$ cat src/rtl/muldiv_issue_ctrl_if.sv
// Purpose: EX-stage handshake bundle between the pipeline and the mul/div issue controller.
// Latency: none, signal container only.
// Backpressure: the controller answers a held EX instruction with stall_fde/em_bubble.
interface muldiv_issue_ctrl_if;
    // EX-stage request side
    logic        E_md_valid;
    logic [1:0]  E_md_op;
    logic [31:0] E_b;
    logic        flush;

    // Controller response side
    logic        md_start;
    logic        md_sign;
    logic        md_is_div;
    logic        stall_fde;
    logic        em_bubble;
    logic        hilo_we;
    logic        div_by_zero;
    logic        busy;

    // Pipeline view: presents the instruction, consumes stall/write-back controls
    modport master (
        output E_md_valid, E_md_op, E_b, flush,
        input  md_start, md_sign, md_is_div, stall_fde, em_bubble,
               hilo_we, div_by_zero, busy
    );

    // Controller view
    modport slave (
        input  E_md_valid, E_md_op, E_b, flush,
        output md_start, md_sign, md_is_div, stall_fde, em_bubble,
               hilo_we, div_by_zero, busy
    );
endinterface

$ cat src/rtl/muldiv_issue_ctrl.sv
// Purpose: issue/sequence MULT/MULTU/DIV/DIVU on the iterative EX-stage mul/div unit.
// Latency: md_start same cycle as issue; hilo_we exactly MUL_LAT or DIV_LAT cycles later.
// Backpressure: stall_fde/em_bubble held for the full latency; flush or reset abort silently.
module muldiv_issue_ctrl #(
    parameter int MUL_LAT = 4,
    parameter int DIV_LAT = 33,
    parameter int CNT_W   = 6
) (
    input  logic              clk,
    input  logic              rst,
    muldiv_issue_ctrl_if.slave md_if
);

    // Counter reload values; the issue cycle itself counts as the first of LAT cycles.
    localparam logic [CNT_W-1:0] MUL_LOAD = CNT_W'(MUL_LAT - 1);
    localparam logic [CNT_W-1:0] DIV_LOAD = CNT_W'(DIV_LAT - 1);

    typedef enum logic [1:0] {
        S_IDLE = 2'd0,
        S_BUSY = 2'd1,
        S_DONE = 2'd2
    } state_t;

    state_t           r_state;
    state_t           w_state_nxt;
    logic [CNT_W-1:0] r_cnt;
    logic [CNT_W-1:0] w_cnt_nxt;
    logic             r_sign;
    logic             r_is_div;
    logic             r_dz;

    logic             w_issue;
    logic             w_busy_st;
    logic             w_done_st;
    logic             w_hilo_we;
    logic             w_b_zero;

    // Issue is gated by reset so nothing launches while reset is being held.
    assign w_issue   = rst && (r_state == S_IDLE) && md_if.E_md_valid && !md_if.flush;
    assign w_busy_st = (r_state == S_BUSY);
    assign w_done_st = (r_state == S_DONE);
    assign w_b_zero  = (md_if.E_b == 32'd0);

    // A flush or reset landing on the DONE cycle kills the write-back.
    assign w_hilo_we = rst && w_done_st && !md_if.flush;

    // Next-state and counter: count down to 1, then spend one cycle in DONE.
    always_comb begin
        w_state_nxt = r_state;
        w_cnt_nxt   = r_cnt;
        case (r_state)
            S_IDLE: begin
                if (w_issue) begin
                    w_state_nxt = S_BUSY;
                    w_cnt_nxt   = md_if.E_md_op[1] ? DIV_LOAD : MUL_LOAD;
                end
            end
            S_BUSY: begin
                if (md_if.flush) begin
                    w_state_nxt = S_IDLE;
                    w_cnt_nxt   = '0;
                end else if (r_cnt == CNT_W'(1)) begin
                    w_state_nxt = S_DONE;
                    w_cnt_nxt   = '0;
                end else begin
                    w_cnt_nxt   = r_cnt - CNT_W'(1);
                end
            end
            S_DONE: begin
                // The valid still seen here is the completing instruction; never re-issue.
                w_state_nxt = S_IDLE;
                w_cnt_nxt   = '0;
            end
            default: begin
                w_state_nxt = S_IDLE;
                w_cnt_nxt   = '0;
            end
        endcase
    end

    // State register plus operation attributes captured at issue and held until the next issue.
    always_ff @(posedge clk) begin
        if (!rst) begin
            r_state  <= S_IDLE;
            r_cnt    <= '0;
            r_sign   <= 1'b0;
            r_is_div <= 1'b0;
            r_dz     <= 1'b0;
        end else begin
            r_state <= w_state_nxt;
            r_cnt   <= w_cnt_nxt;
            if (w_issue) begin
                r_sign   <= ~md_if.E_md_op[0];
                r_is_div <= md_if.E_md_op[1];
                r_dz     <= md_if.E_md_op[1] && w_b_zero;
            end
        end
    end

    // Front end freezes from the issue cycle through the last BUSY cycle; DONE lets it advance.
    assign md_if.md_start    = w_issue;
    assign md_if.md_sign     = r_sign;
    assign md_if.md_is_div   = r_is_div;
    assign md_if.stall_fde   = w_issue || w_busy_st;
    assign md_if.em_bubble   = w_issue || w_busy_st;
    assign md_if.hilo_we     = w_hilo_we;
    assign md_if.div_by_zero = w_hilo_we && r_dz;
    assign md_if.busy        = (r_state != S_IDLE);

endmodule

$ cat src/flat_wrapper.sv
// flat-port wrapper written by rule: the top's interface ports become plain ports
module muldiv_issue_ctrl_flat 
#(
    parameter int MUL_LAT = 4,
    parameter int DIV_LAT = 33,
    parameter int CNT_W   = 6
)
  (clk, rst, md_if_E_md_valid, md_if_E_md_op, md_if_E_b, md_if_flush, md_if_md_start, md_if_md_sign, md_if_md_is_div, md_if_stall_fde, md_if_em_bubble, md_if_hilo_we, md_if_div_by_zero, md_if_busy);
  muldiv_issue_ctrl_if md_if_i ();
  input  logic clk;
  input  logic rst;
  input wire logic [$bits(md_if_i.E_md_valid)-1:0] md_if_E_md_valid;
  input wire logic [$bits(md_if_i.E_md_op)-1:0] md_if_E_md_op;
  input wire logic [$bits(md_if_i.E_b)-1:0] md_if_E_b;
  input wire logic [$bits(md_if_i.flush)-1:0] md_if_flush;
  output wire logic [$bits(md_if_i.md_start)-1:0] md_if_md_start;
  output wire logic [$bits(md_if_i.md_sign)-1:0] md_if_md_sign;
  output wire logic [$bits(md_if_i.md_is_div)-1:0] md_if_md_is_div;
  output wire logic [$bits(md_if_i.stall_fde)-1:0] md_if_stall_fde;
  output wire logic [$bits(md_if_i.em_bubble)-1:0] md_if_em_bubble;
  output wire logic [$bits(md_if_i.hilo_we)-1:0] md_if_hilo_we;
  output wire logic [$bits(md_if_i.div_by_zero)-1:0] md_if_div_by_zero;
  output wire logic [$bits(md_if_i.busy)-1:0] md_if_busy;
  assign md_if_i.E_md_valid = md_if_E_md_valid;
  assign md_if_i.E_md_op = md_if_E_md_op;
  assign md_if_i.E_b = md_if_E_b;
  assign md_if_i.flush = md_if_flush;
  assign md_if_md_start = md_if_i.md_start;
  assign md_if_md_sign = md_if_i.md_sign;
  assign md_if_md_is_div = md_if_i.md_is_div;
  assign md_if_stall_fde = md_if_i.stall_fde;
  assign md_if_em_bubble = md_if_i.em_bubble;
  assign md_if_hilo_we = md_if_i.hilo_we;
  assign md_if_div_by_zero = md_if_i.div_by_zero;
  assign md_if_busy = md_if_i.busy;
  muldiv_issue_ctrl #(.MUL_LAT(MUL_LAT), .DIV_LAT(DIV_LAT), .CNT_W(CNT_W)) u_core (.clk(clk), .rst(rst), .md_if(md_if_i));
endmodule
$ cat config.mk
export PLATFORM = asap7
export DESIGN_NAME = muldiv_issue_ctrl_flat
export DESIGN_NICKNAME = d
export VERILOG_FILES = /design/src/rtl/muldiv_issue_ctrl_if.sv /design/src/rtl/muldiv_issue_ctrl.sv /design/src/flat_wrapper.sv
export SDC_FILE = /design/constraint.sdc
export NUM_CORES = 1
export LEC_CHECK = 0
export BUFFER_PORTS_ARGS = -buffer_cell BUFx4_ASAP7_75t_R
export CORE_MARGIN = 0.75
export CORE_UTILIZATION = 41
export CORNER = WC
export CTS_BUF_LIST = BUFx16f_ASAP7_75t_R
export CTS_CLUSTER_SIZE = 12
export DETAILED_ROUTE_END_ITERATION = 7
export PLACE_DENSITY = 0.74
export SYNTH_ARGS = -nofsm -noshare
export SYNTH_HDL_FRONTEND = slang
export SYNTH_SLANG_ARGS = --single-unit
$ cat constraint.sdc
# times in ps, capacitances in fF
create_clock -name clk -period 330 [get_ports clk]
set_clock_uncertainty 10 [all_clocks]
set_input_delay 49.5 -clock clk [delete_from_list [all_inputs] [get_ports clk]]
set_output_delay 49.5 -clock clk [all_outputs]
set_load 5 [all_outputs]
==> results of run 1 <==
-- power groups by stage --
stage,logic [mW],registers [mW],clock network (mW)
finish,0.0345,0.0351,0.0640
floorplan,0.0175,0.0364,0
global route,0.0360,0.0353,0.0659
detailed placement,0.0318,0.0357,0
CTS,0.0328,0.0351,0.0642
global placement,0.0314,0.0357,0
-- per-layer routing --
| metal | GRT usage (%) | part of all wire, % |
|---|---|---|
| M2 | 15.60 | 31 |
| M3 | 18.40 | 48 |
| M4 | 5.088 | 14 |
| M5 | 5.477 | 7.2 |
| M6 | 0 | 0 |
| M7 | 0 | 0 |
-- state kept, by name, indices dropped and copies added (netlist names) --
name,cells
u_core.r_state,2
u_core.md_if.md_sign,1
u_core.r_dz,1
u_core.md_if.md_is_div,1
u_core.r_cnt,6
-- final cells by class --
class	count	area [sq um]	share of cell area, %
multi-input combinational	59	6.721	33.82
clock buffer	3	0.9623	4.842
tap	36	1.050	5.282
clock inverter	1	0.04374	0.2201
sequential	11	3.208	16.14
timing repair buffer	70	7.144	35.95
inverter	13	0.7436	3.742
-- logic make-up after synthesis --
family	after synthesis	synth area share [%]
buf+inv	20	11.84
simple gates	36	32.98
flops	11	29.26
compound gates	21	24.47
xor+xnor	1	1.463
-- timing repair --
action | CTS | global route
setup buffers | 4 | 7
pin swaps | 6 | 4
resized for setup | 19 | 9
endpoints found under the setup margin | 9 | 15
hold buffers | 0 | 0
gates cloned | 0 | 1
-- worst paths after layout --
path | cells past startpoint | to | slack [ps]
min reg2reg | 3 | u_core.r_dz$_SDFFE_PN0P_ | 99
max reg2reg | 7 | u_core.md_if.md_is_div$_SDFFE_PN0P_ | -30
max | 6 | md_if_em_bubble | -61
min | 2 | u_core.md_if.md_is_div$_SDFFE_PN0P_ | 60
-- cell usage in the layout, fill, tap and decap left out, types with 2 or more instances in the layout --
cell type	n
OR4x1	6
OR3x1	3
OA21x2	3
BUFx2	12
AND3x1	4
AND2x2	2
OR4x2	3
INVx1	11
DFFHQNx1	11
AO31x2	3
AND4x1	5
NAND2x1	4
BUFx16f	3
BUFx6f	10
OA211x2	5
AO21x1	2
NOR2x1	3
BUFx4	40
BUFx3	7
OR5x1	2
AOI21x1	3
OAI21x1	3
-- stage by stage --
stage | power [mW] | instance area (sq um)
after global routing | 0.1371 | 19.87
after floorplan | 0.05392 | 11.10
after CTS | 0.1321 | 19.11
after global placement | 0.06717 | 17.36
final | 0.1337 | 19.87
after detailed placement | 0.06752 | 17.36
==> results.yml, run 1 <==
detailed_routing:
  vias: 1152
  wl_m3_um: 147
  dr.pass1.iters: 4
  drt_iter0_markers: 21
  wl_per_cell_um: 1.585
  wl_um: 306
  dr_wl_m4_um: 42
  viasPerCell: 5.969
  drc: 0
  antenna_left: 0
  wl_m2_um: 94
sta:
  setup_tns_ps: -370.4
  worstMarginPinSlew_ps: 64.51
  max_freq_mhz: 2557
  post-route-period-util_pct: 118.5
  slew_viol_final: 0
  finalCriticalPeriod_ps: 391.1
  slew_headroom_pct: 79.84
  setup_viol: 12
  rsz0062_at_grt: "yes"
  hold_viol: 0
  hold_slack_ps: 60.00
  finalWorstSetupSlack_ps: -61.08
critical_path:
  critPathTopFamily: "simple AND/OR/NAND/NOR gates"
  max_stage_delay_ps: 80
  cp_max_fo: 2
  r2r_start: "u_core.r_state[0]$_SDFFE_PN0P_"
  crit_required_ps: 271
  startpoint: "u_core.r_state[0]$_SDFFE_PN0P_"
  critPathSlowestCell: "DFFHQNx1"
  cp-end-kind: "output port"
  path_buf_inv: 3
  worstSetupStartpointType: "flop"
  path_cells: "AND2x4 -> INVx5 -> OR4x2 -> INVx6 -> AO21x2 -> BUFx6f"
  crit_type: "reg2out"
  arrival_ps: 332
clocking:
  numCtsBuffers: 3
  clock_sinks: 11
  tritoncts: "built"
  h-tree-depth: 1
  clk_pin_slew_ps: 12
  clk_latency_ps: 49
  cts_root_buf: "BUFx16f"
  clock_path_buffers: 2
synth:
  synth_common_cells: "DFFHQNx1, INVx1, OR4x1"
  synth_top_cell_area_share_pct: 29.26
  synth_area_per_cell_sq_um: 0.1232
  seq_area_frac_synth_pct: 29.26
  async_flop_share_pct: 0
  synth_area_sq_um: 10.96
  yosys-top-cells-area: "DFFHQNx1, OR4x1, OA211x2"
  synth_cell_type_count: 28
  syn_inst: 89
  synth_seq_cells: 11
  yosysWarningCount: 1
  synth_area_leader_cell: "DFFHQNx1"
  synthFlopType: "DFFHQNx1"
  synthesis.nets: 127
power_and_ir_drop:
  power_density_nw_per_um2: 6727
  internal_power_mw: 0.1045
  ir_drop_uv: 4862
  p_leak_nw: 314.3
  switchingPower_mw: 0.02891
  combPwrFrac_pct: 25.8
  seqPwrFrac_pct: 26.3
  swShare_pct: 21.63
  p_clk_share_pct: 47.9
global_routing:
  grt_max_degree: 12
  grt_pass1_wl_um: 492
  gr-usage-all-layers_pct: 9.039
  grt_pass1_vias: 1244
  overflow: 0
final_layout:
  syn_to_final_growth_pct: 81.25
  layoutNonFillerInstCount: 193
  fillers: 123
  final_core_util_pct: 79.71
  drive_above_1_share_pct: 61.78
  final_nets: 196
  num_antenna_cells: 0
floorplan:
  core_sq_um: 24.93
  rows: 18
  die_x_um: 6.671
  dieArea_sq_um: 44.50
  chipHeight_um: 6.671
  io_pins: 46
  start_util_pct: 43.98
min_path:
  min_from: "md_if_E_md_op[1]"
  min-delay-path-class: "in2reg"
placement:
  place.gp.congestion: 0.5112
  io_buffers: 45
  dp_hpwl_um: 233.8
  dp_slack_ps: -18.70
  dpl.cell_count: 179
run_status:
  violations: "negative setup slack"
  outcome: "complete, but fails checks"
flow_run:
  cap_violations: 0
No activity file was read; power rests on OpenSTA's default activity.
==> run 2, diff against run 1 <==
--- a/config.mk
+++ b/config.mk
@@ -12,7 +12,7 @@
 export CTS_BUF_LIST = BUFx16f_ASAP7_75t_R
 export CTS_CLUSTER_SIZE = 12
 export DETAILED_ROUTE_END_ITERATION = 7
-export PLACE_DENSITY = 0.74
+export PLACE_DENSITY = 0.84
 export SYNTH_ARGS = -nofsm -noshare
 export SYNTH_HDL_FRONTEND = slang
 export SYNTH_SLANG_ARGS = --single-unit
==> constraint.sdc (replaced) <==
# times in ps, capacitances in fF
create_clock -name clk -period 330 [get_ports clk]
set_clock_uncertainty 10 [all_clocks]
set_input_delay 49.5 -clock clk [delete_from_list [all_inputs] [get_ports clk]]
set_output_delay 49.5 -clock clk [all_outputs]
set_load 10 [all_outputs]
==> results.yml, run 2 (same netlist as run 1, synthesis figures left out) <==
placement:
  dpl.cell_count: 179
  dp_slack_ps: -30.31
  placed_area_sq_um: 17.36
  place.gp.congestion: 0.4902
  io_buffers: 45
  dp_hpwl_um: 232.5
critical_path:
  cp_max_fo: 2
  crit_required_ps: 271
  path_cells: "AND2x4 -> INVx6 -> OR4x2 -> INVx6 -> AO21x2 -> BUFx6f"
  r2r_start: "u_core.r_state[1]$_SDFFE_PN0P_"
  critPathSlowestCell: "DFFHQNx1"
  critPathTopFamily: "simple AND/OR/NAND/NOR gates"
  worstSetupStartpointType: "flop"
  path_buf_inv: 3
  arrival_ps: 342
  regToRegEndpoint: "u_core.md_if.md_sign$_SDFFE_PN0P_"
  reg2regPathDepth: 8
  cp-end-kind: "output port"
  cp_common_cell: "INVx6"
  rrSetupSlack_ps: -36
  max_stage_delay_ps: 81
  crit_type: "reg2out"
detailed_routing:
  wl_m3_um: 142
  antenna_left: 0
  drc: 0
  viasPerCell: 6.147
  wl_um: 313
  drt_iter0_markers: 13
  vias: 1168
  wl_m2_um: 110
  dr.pass1.iters: 2
  dr_wl_m4_um: 37
  wl_per_cell_um: 1.647
final_layout:
  top_register: "u_core.r_cnt"
  final_core_util_pct: 79.59
  syn_to_final_growth_pct: 80.99
  final_cell_mix: "BUFx4, BUFx2, INVx1, DFFHQNx1, BUFx6f"
  largest_register_ffs: 6
  final_nets: 193
  reg.largest.list: "u_core.r_cnt x6, u_core.r_state x2"
  final_common_cell: "BUFx4"
  final_design_area_no_fill_sq_um: 19.84
  drive_above_1_share_pct: 61.04
  layoutNonFillerInstCount: 190
  num_antenna_cells: 0
floorplan:
  dieArea_sq_um: 44.50
  rows: 18
  core_sq_um: 24.93
  die_x_um: 6.671
  start_util_pct: 43.98
  io_pins: 46
  chipHeight_um: 6.671
clocking:
  h-tree-depth: 1
  numCtsBuffers: 3
  clk_pin_slew_ps: 12
  clock_path_buffers: 2
  tritoncts: "built"
  clk_latency_ps: 49
  clock_sinks: 11
  cts_root_buf: "BUFx16f"
sta:
  max_freq_mhz: 2493
  slew_headroom_pct: 81.67
  hold_slack_ps: 59.77
  finalWorstSetupSlack_ps: -71.08
  setup_viol: 12
  rsz0062_at_grt: "yes"
  hold_viol: 0
  post-route-period-util_pct: 121.5
  slew_viol_final: 0
  worstMarginPinSlew_ps: 58.66
  finalCriticalPeriod_ps: 401.1
global_routing:
  grt_max_degree: 13
  overflow: 0
  gr-usage-all-layers_pct: 9.436
  grt_pass1_wl_um: 506
  grt_pass1_vias: 1205
min_path:
  min-delay-path-class: "in2reg"
  hold-path-endpoint: "u_core.md_if.md_is_div$_SDFFE_PN0P_"
  min_path_cells: 2
  min_from: "md_if_E_md_op[1]"
power_and_ir_drop:
  power_density_nw_per_um2: 6820
  p_leak_nw: 317.8
  ir_drop_uv: 6503
flow_run:
  cap_violations: 0
run_status:
  violations: "negative setup slack"
  outcome: "complete, but fails checks"
run 2: changes by cell type in the layout (fill, tap and decap cells not counted), moves of 2 or more:
cell	previous run	this run
BUFx12f	0	2
BUFx6f	10	7
BUFx2	12	14
BUFx3	7	3
run 2: layer usage:
layer | global-route usage [%] | part of all wire, %
M6 | 0 | 0
M3 | 18.63 | 45
M2 | 19.34 | 35
M4 | 4.207 | 12
M5 | 4.158 | 6.7
M7 | 0 | 0
run 2: per-stage QoR:
stage / setup TNS, ps / power (mW)
4_1_cts: -380.7 / 0.1342
2_1_floorplan: -486.1 / 0.05586
3_5_place_dp: -134.0 / 0.06926
6_report: -405.3 / 0.1353
5_1_grt: -504.8 / 0.1387
3_3_place_gp: -96.76 / 0.06881
run 2: timing repair:
item / CTS / global route
setup endpoints to repair: 12 / 14
cloned: 1 / 0
setup buffers: 5 / 2
gates resized for setup: 21 / 7
hold buffers: 0 / 0
pin swaps: 8 / 5
run 2: worst max path at each step:
stage,from,end,slack [ps],depth (start not counted)
final,u_core.r_state[1]$_SDFFE_PN0P_,md_if_em_bubble,-71,6
after global routing,u_core.r_state[1]$_SDFFE_PN0P_,md_if_em_bubble,-78,6
after CTS,u_core.r_state[0]$_SDFFE_PN0P_,md_if_em_bubble,-69,6
after detailed placement,u_core.r_state[1]$_SDFFE_PN0P_,md_if_em_bubble,-30,6
after global placement,u_core.r_state[1]$_SDFFE_PN0P_,md_if_stall_fde,-25,6
after floorplan,u_core.r_state[0]$_SDFFE_PN0P_,md_if_stall_fde,-132,6
run 2: report_power, final:
group	internal, mW	total, mW	switching [mW]	leakage [nW]
combinational	0.0206	0.0361	0.0152	267
sequential	0.0340	0.0352	0.00114	28.9
clock	0.0494	0.0641	0.0147	21.6
total	0.104	0.135	0.0310	318
run 2: worst reg2reg max path, stage by stage (launching register included):
cell and delay (ps):
DFFHQNx1 81, AND2x4 39, INVx6 12, OR4x2 77, INVx6 17, BUFx3 30
BUFx2 31, NAND2x1 12, OA211x2 52
run 2: cell type report:
class	count	area, sq um
Clock inverter	1	0.04374
Multi-Input combinational cell	59	6.780
Fill cell	97	5.088
Sequential cell	11	3.208
Inverter	13	0.7582
Timing Repair Buffer	67	7.042
Clock buffer	3	0.9623
Tap cell	36	1.050
==> run 3, diff against run 2 <==
--- a/config.mk
+++ b/config.mk
@@ -5,9 +5,10 @@
 export SDC_FILE = /design/constraint.sdc
 export NUM_CORES = 1
 export LEC_CHECK = 0
+export ABC_AREA = 1
 export BUFFER_PORTS_ARGS = -buffer_cell BUFx4_ASAP7_75t_R
 export CORE_MARGIN = 0.75
-export CORE_UTILIZATION = 41
+export CORE_UTILIZATION = 42
 export CORNER = WC
 export CTS_BUF_LIST = BUFx16f_ASAP7_75t_R
 export CTS_CLUSTER_SIZE = 12
==> results.yml, run 3 <==
detailed_routing:
  dr_wl_m4_um: 30
  vias: 1055
  top_layer: "M5"
  viasPerCell: 5.121
  wl_m3_um: 135
  dr.pass1.iters: 3
  drc: 0
  drt_iter0_markers: 17
  antenna_left: 0
  wl_um: 259
  wl_m2_um: 84
  wl_per_cell_um: 1.257
min_path:
  min-delay-path-class: "in2reg"
synth:
  syn_inst: 108
  synth_seq_cells: 11
  seq_area_frac_synth_pct: 26.25
  yosys-top-cells-area: "DFFHQNx1, NOR2x1, AOI21x1"
  synth_cell_type_count: 21
  synth_common_cells: "NOR2x1, AOI21x1, NAND2x1"
  synth_area_sq_um: 12.22
  synth_top_cell_area_share_pct: 26.25
  async_flop_share_pct: 0
  synth_area_leader_cell: "DFFHQNx1"
  synthesis.nets: 146
  synthFlopType: "DFFHQNx1"
  post-synth-top-count-cell: "NOR2x1"
  synth_area_per_cell_sq_um: 0.1131
  yosysWarningCount: 1
final_layout:
  final_common_cell: "BUFx4"
  largest_register_ffs: 6
  syn_to_final_growth_pct: 66.71
  drive_above_1_share_pct: 50.60
  top_register: "u_core.r_cnt"
  final_cell_mix: "BUFx4, NOR2x1, AOI21x1, NAND2x1"
  num_antenna_cells: 0
  final_nets: 207
  reg.largest.list: "u_core.r_cnt x6, u_core.r_state x2"
floorplan:
  io_pins: 46
  chipHeight_um: 6.893
  die_x_um: 6.893
  dieArea_sq_um: 47.51
  rows: 19
  core_sq_um: 27.43
  start_util_pct: 44.55
placement:
  io_buffers: 45
  dp_hpwl_um: 229.2
  place.gp.congestion: 0.5208
  dp_slack_ps: 7.212
clocking:
  clock_path_buffers: 2
  tritoncts: "built"
  numCtsBuffers: 3
  cts_root_buf: "BUFx16f"
  clk_pin_slew_ps: 12
  postCtsHoldBufs: 0
  clock_sinks: 11
  clk_latency_ps: 48
  h-tree-depth: 1
global_routing:
  grt_max_degree: 10
  gr-usage-all-layers_pct: 7.367
  grt_pass1_wl_um: 457
  grt_pass1_vias: 1166
  overflow: 0
sta:
  hold_slack_ps: 13.81
  hold_viol: 0
  finalWorstSetupSlack_ps: 3.048
  post-route-period-util_pct: 99.08
  slew_headroom_pct: 78.06
  setup_viol: 0
  finalCriticalPeriod_ps: 327.0
  max_freq_mhz: 3059
  slew_viol_final: 0
  rsz0062_at_grt: "yes"
  worstMarginPinSlew_ps: 70.21
critical_path:
  cp_max_fo: 3
  arrival_ps: 267
  crit_required_ps: 271
  crit_type: "reg2out"
  cp-end-kind: "output port"
  worstSetupStartpointType: "flop"
power_and_ir_drop:
  ir_drop_uv: 5585
  power_density_nw_per_um2: 6510
  p_leak_nw: 298.4
run_status:
  outcome: "finished clean"
flow_run:
  cap_violations: 0
[run 3: cell count changes after synthesis, sizes merged, moves of 5 or more]
cell / delta
AOI21: +9
OA211: -5
BUF: -6
AND4: -5
NAND2: +10
NOR2: +19
OR4: -9
[run 3: logic make-up after synthesis]
| logic type | count (synthesis) | synth area share (%) |
|---|---|---|
| buf+inv | 15 | 6.683 |
| xor+xnor | 1 | 1.313 |
| compound gates | 25 | 21.84 |
| simple gates | 56 | 43.91 |
| flops | 11 | 26.25 |
[run 3: worst max-delay path, cell delays in order (launching register included)]
cell,delay [ps]
DFFHQNx1,88
INVx2,22
AND3x2,48
AND2x4,32
BUFx12f,28
[run 3: through the flow]
step | util [%] | std cells | power (mW) | TNS [ps] | instance area [sq um]
after floorplan | - | 108 | 0.05348 | 0 | 12.25
after global placement | 66.99 | 197 | 0.06682 | 0 | 18.37
after detailed placement | 66.99 | 197 | 0.06735 | 0 | 18.37
after CTS | 72.67 | 205 | 0.1323 | 0 | 19.93
after global routing | 74.27 | 206 | 0.1358 | -12.23 | 20.37
final | 74.27 | 206 | 0.1326 | 0 | 20.37
[run 3: routing by layer]
layer | vias to the layer above | track usage [%]
M5 | 0 | 2.946
M2 | 513 | 12.33
M3 | 65 | 16.41
M7 | - | 0
M4 | 15 | 4.145
M1 | 462 | -
M6 | 0 | 0
[run 3: final timing paths]
kind,from,end,slack [ps],cells past startpoint
setup reg to reg,u_core.r_state[1]$_SDFFE_PN0P_,u_core.r_cnt[1]$_SDFFE_PN0P_,16,6
hold reg to reg,u_core.md_if.md_is_div$_SDFFE_PN0P_,u_core.md_if.md_is_div$_SDFFE_PN0P_,92,2
hold / removal,md_if_E_md_op[0],u_core.md_if.md_sign$_SDFFE_PN0P_,14,2
setup / recovery,u_core.r_state[1]$_SDFFE_PN0P_,md_if_div_by_zero,3,4
[run 3: area by class of cell]
type	count	area (sq um)
Clock buffer	3	0.9623
Clock inverter	1	0.04374
Sequential cell	11	3.208
Fill cell	144	7.057
Inverter	14	0.7436
Tap cell	38	1.108
Multi-Input combinational cell	82	8.456
Timing Repair Buffer	57	5.847
[run 3: timing repair]
| item | 4_1_cts | 5_1_grt |
|---|---|---|
| pin swaps | 1 | 1 |
| endpoints found under the setup margin | 3 | 9 |
| resized for setup | 6 | 7 |
| setup buffers | 4 | 1 |
[run 3: report_power, final]
group / internal (mW) / switching, mW
clock network: 0.0494 / 0.0149
registers: 0.0335 / 0.00109
logic: 0.0173 / 0.0161
total: 0.100 / 0.0321
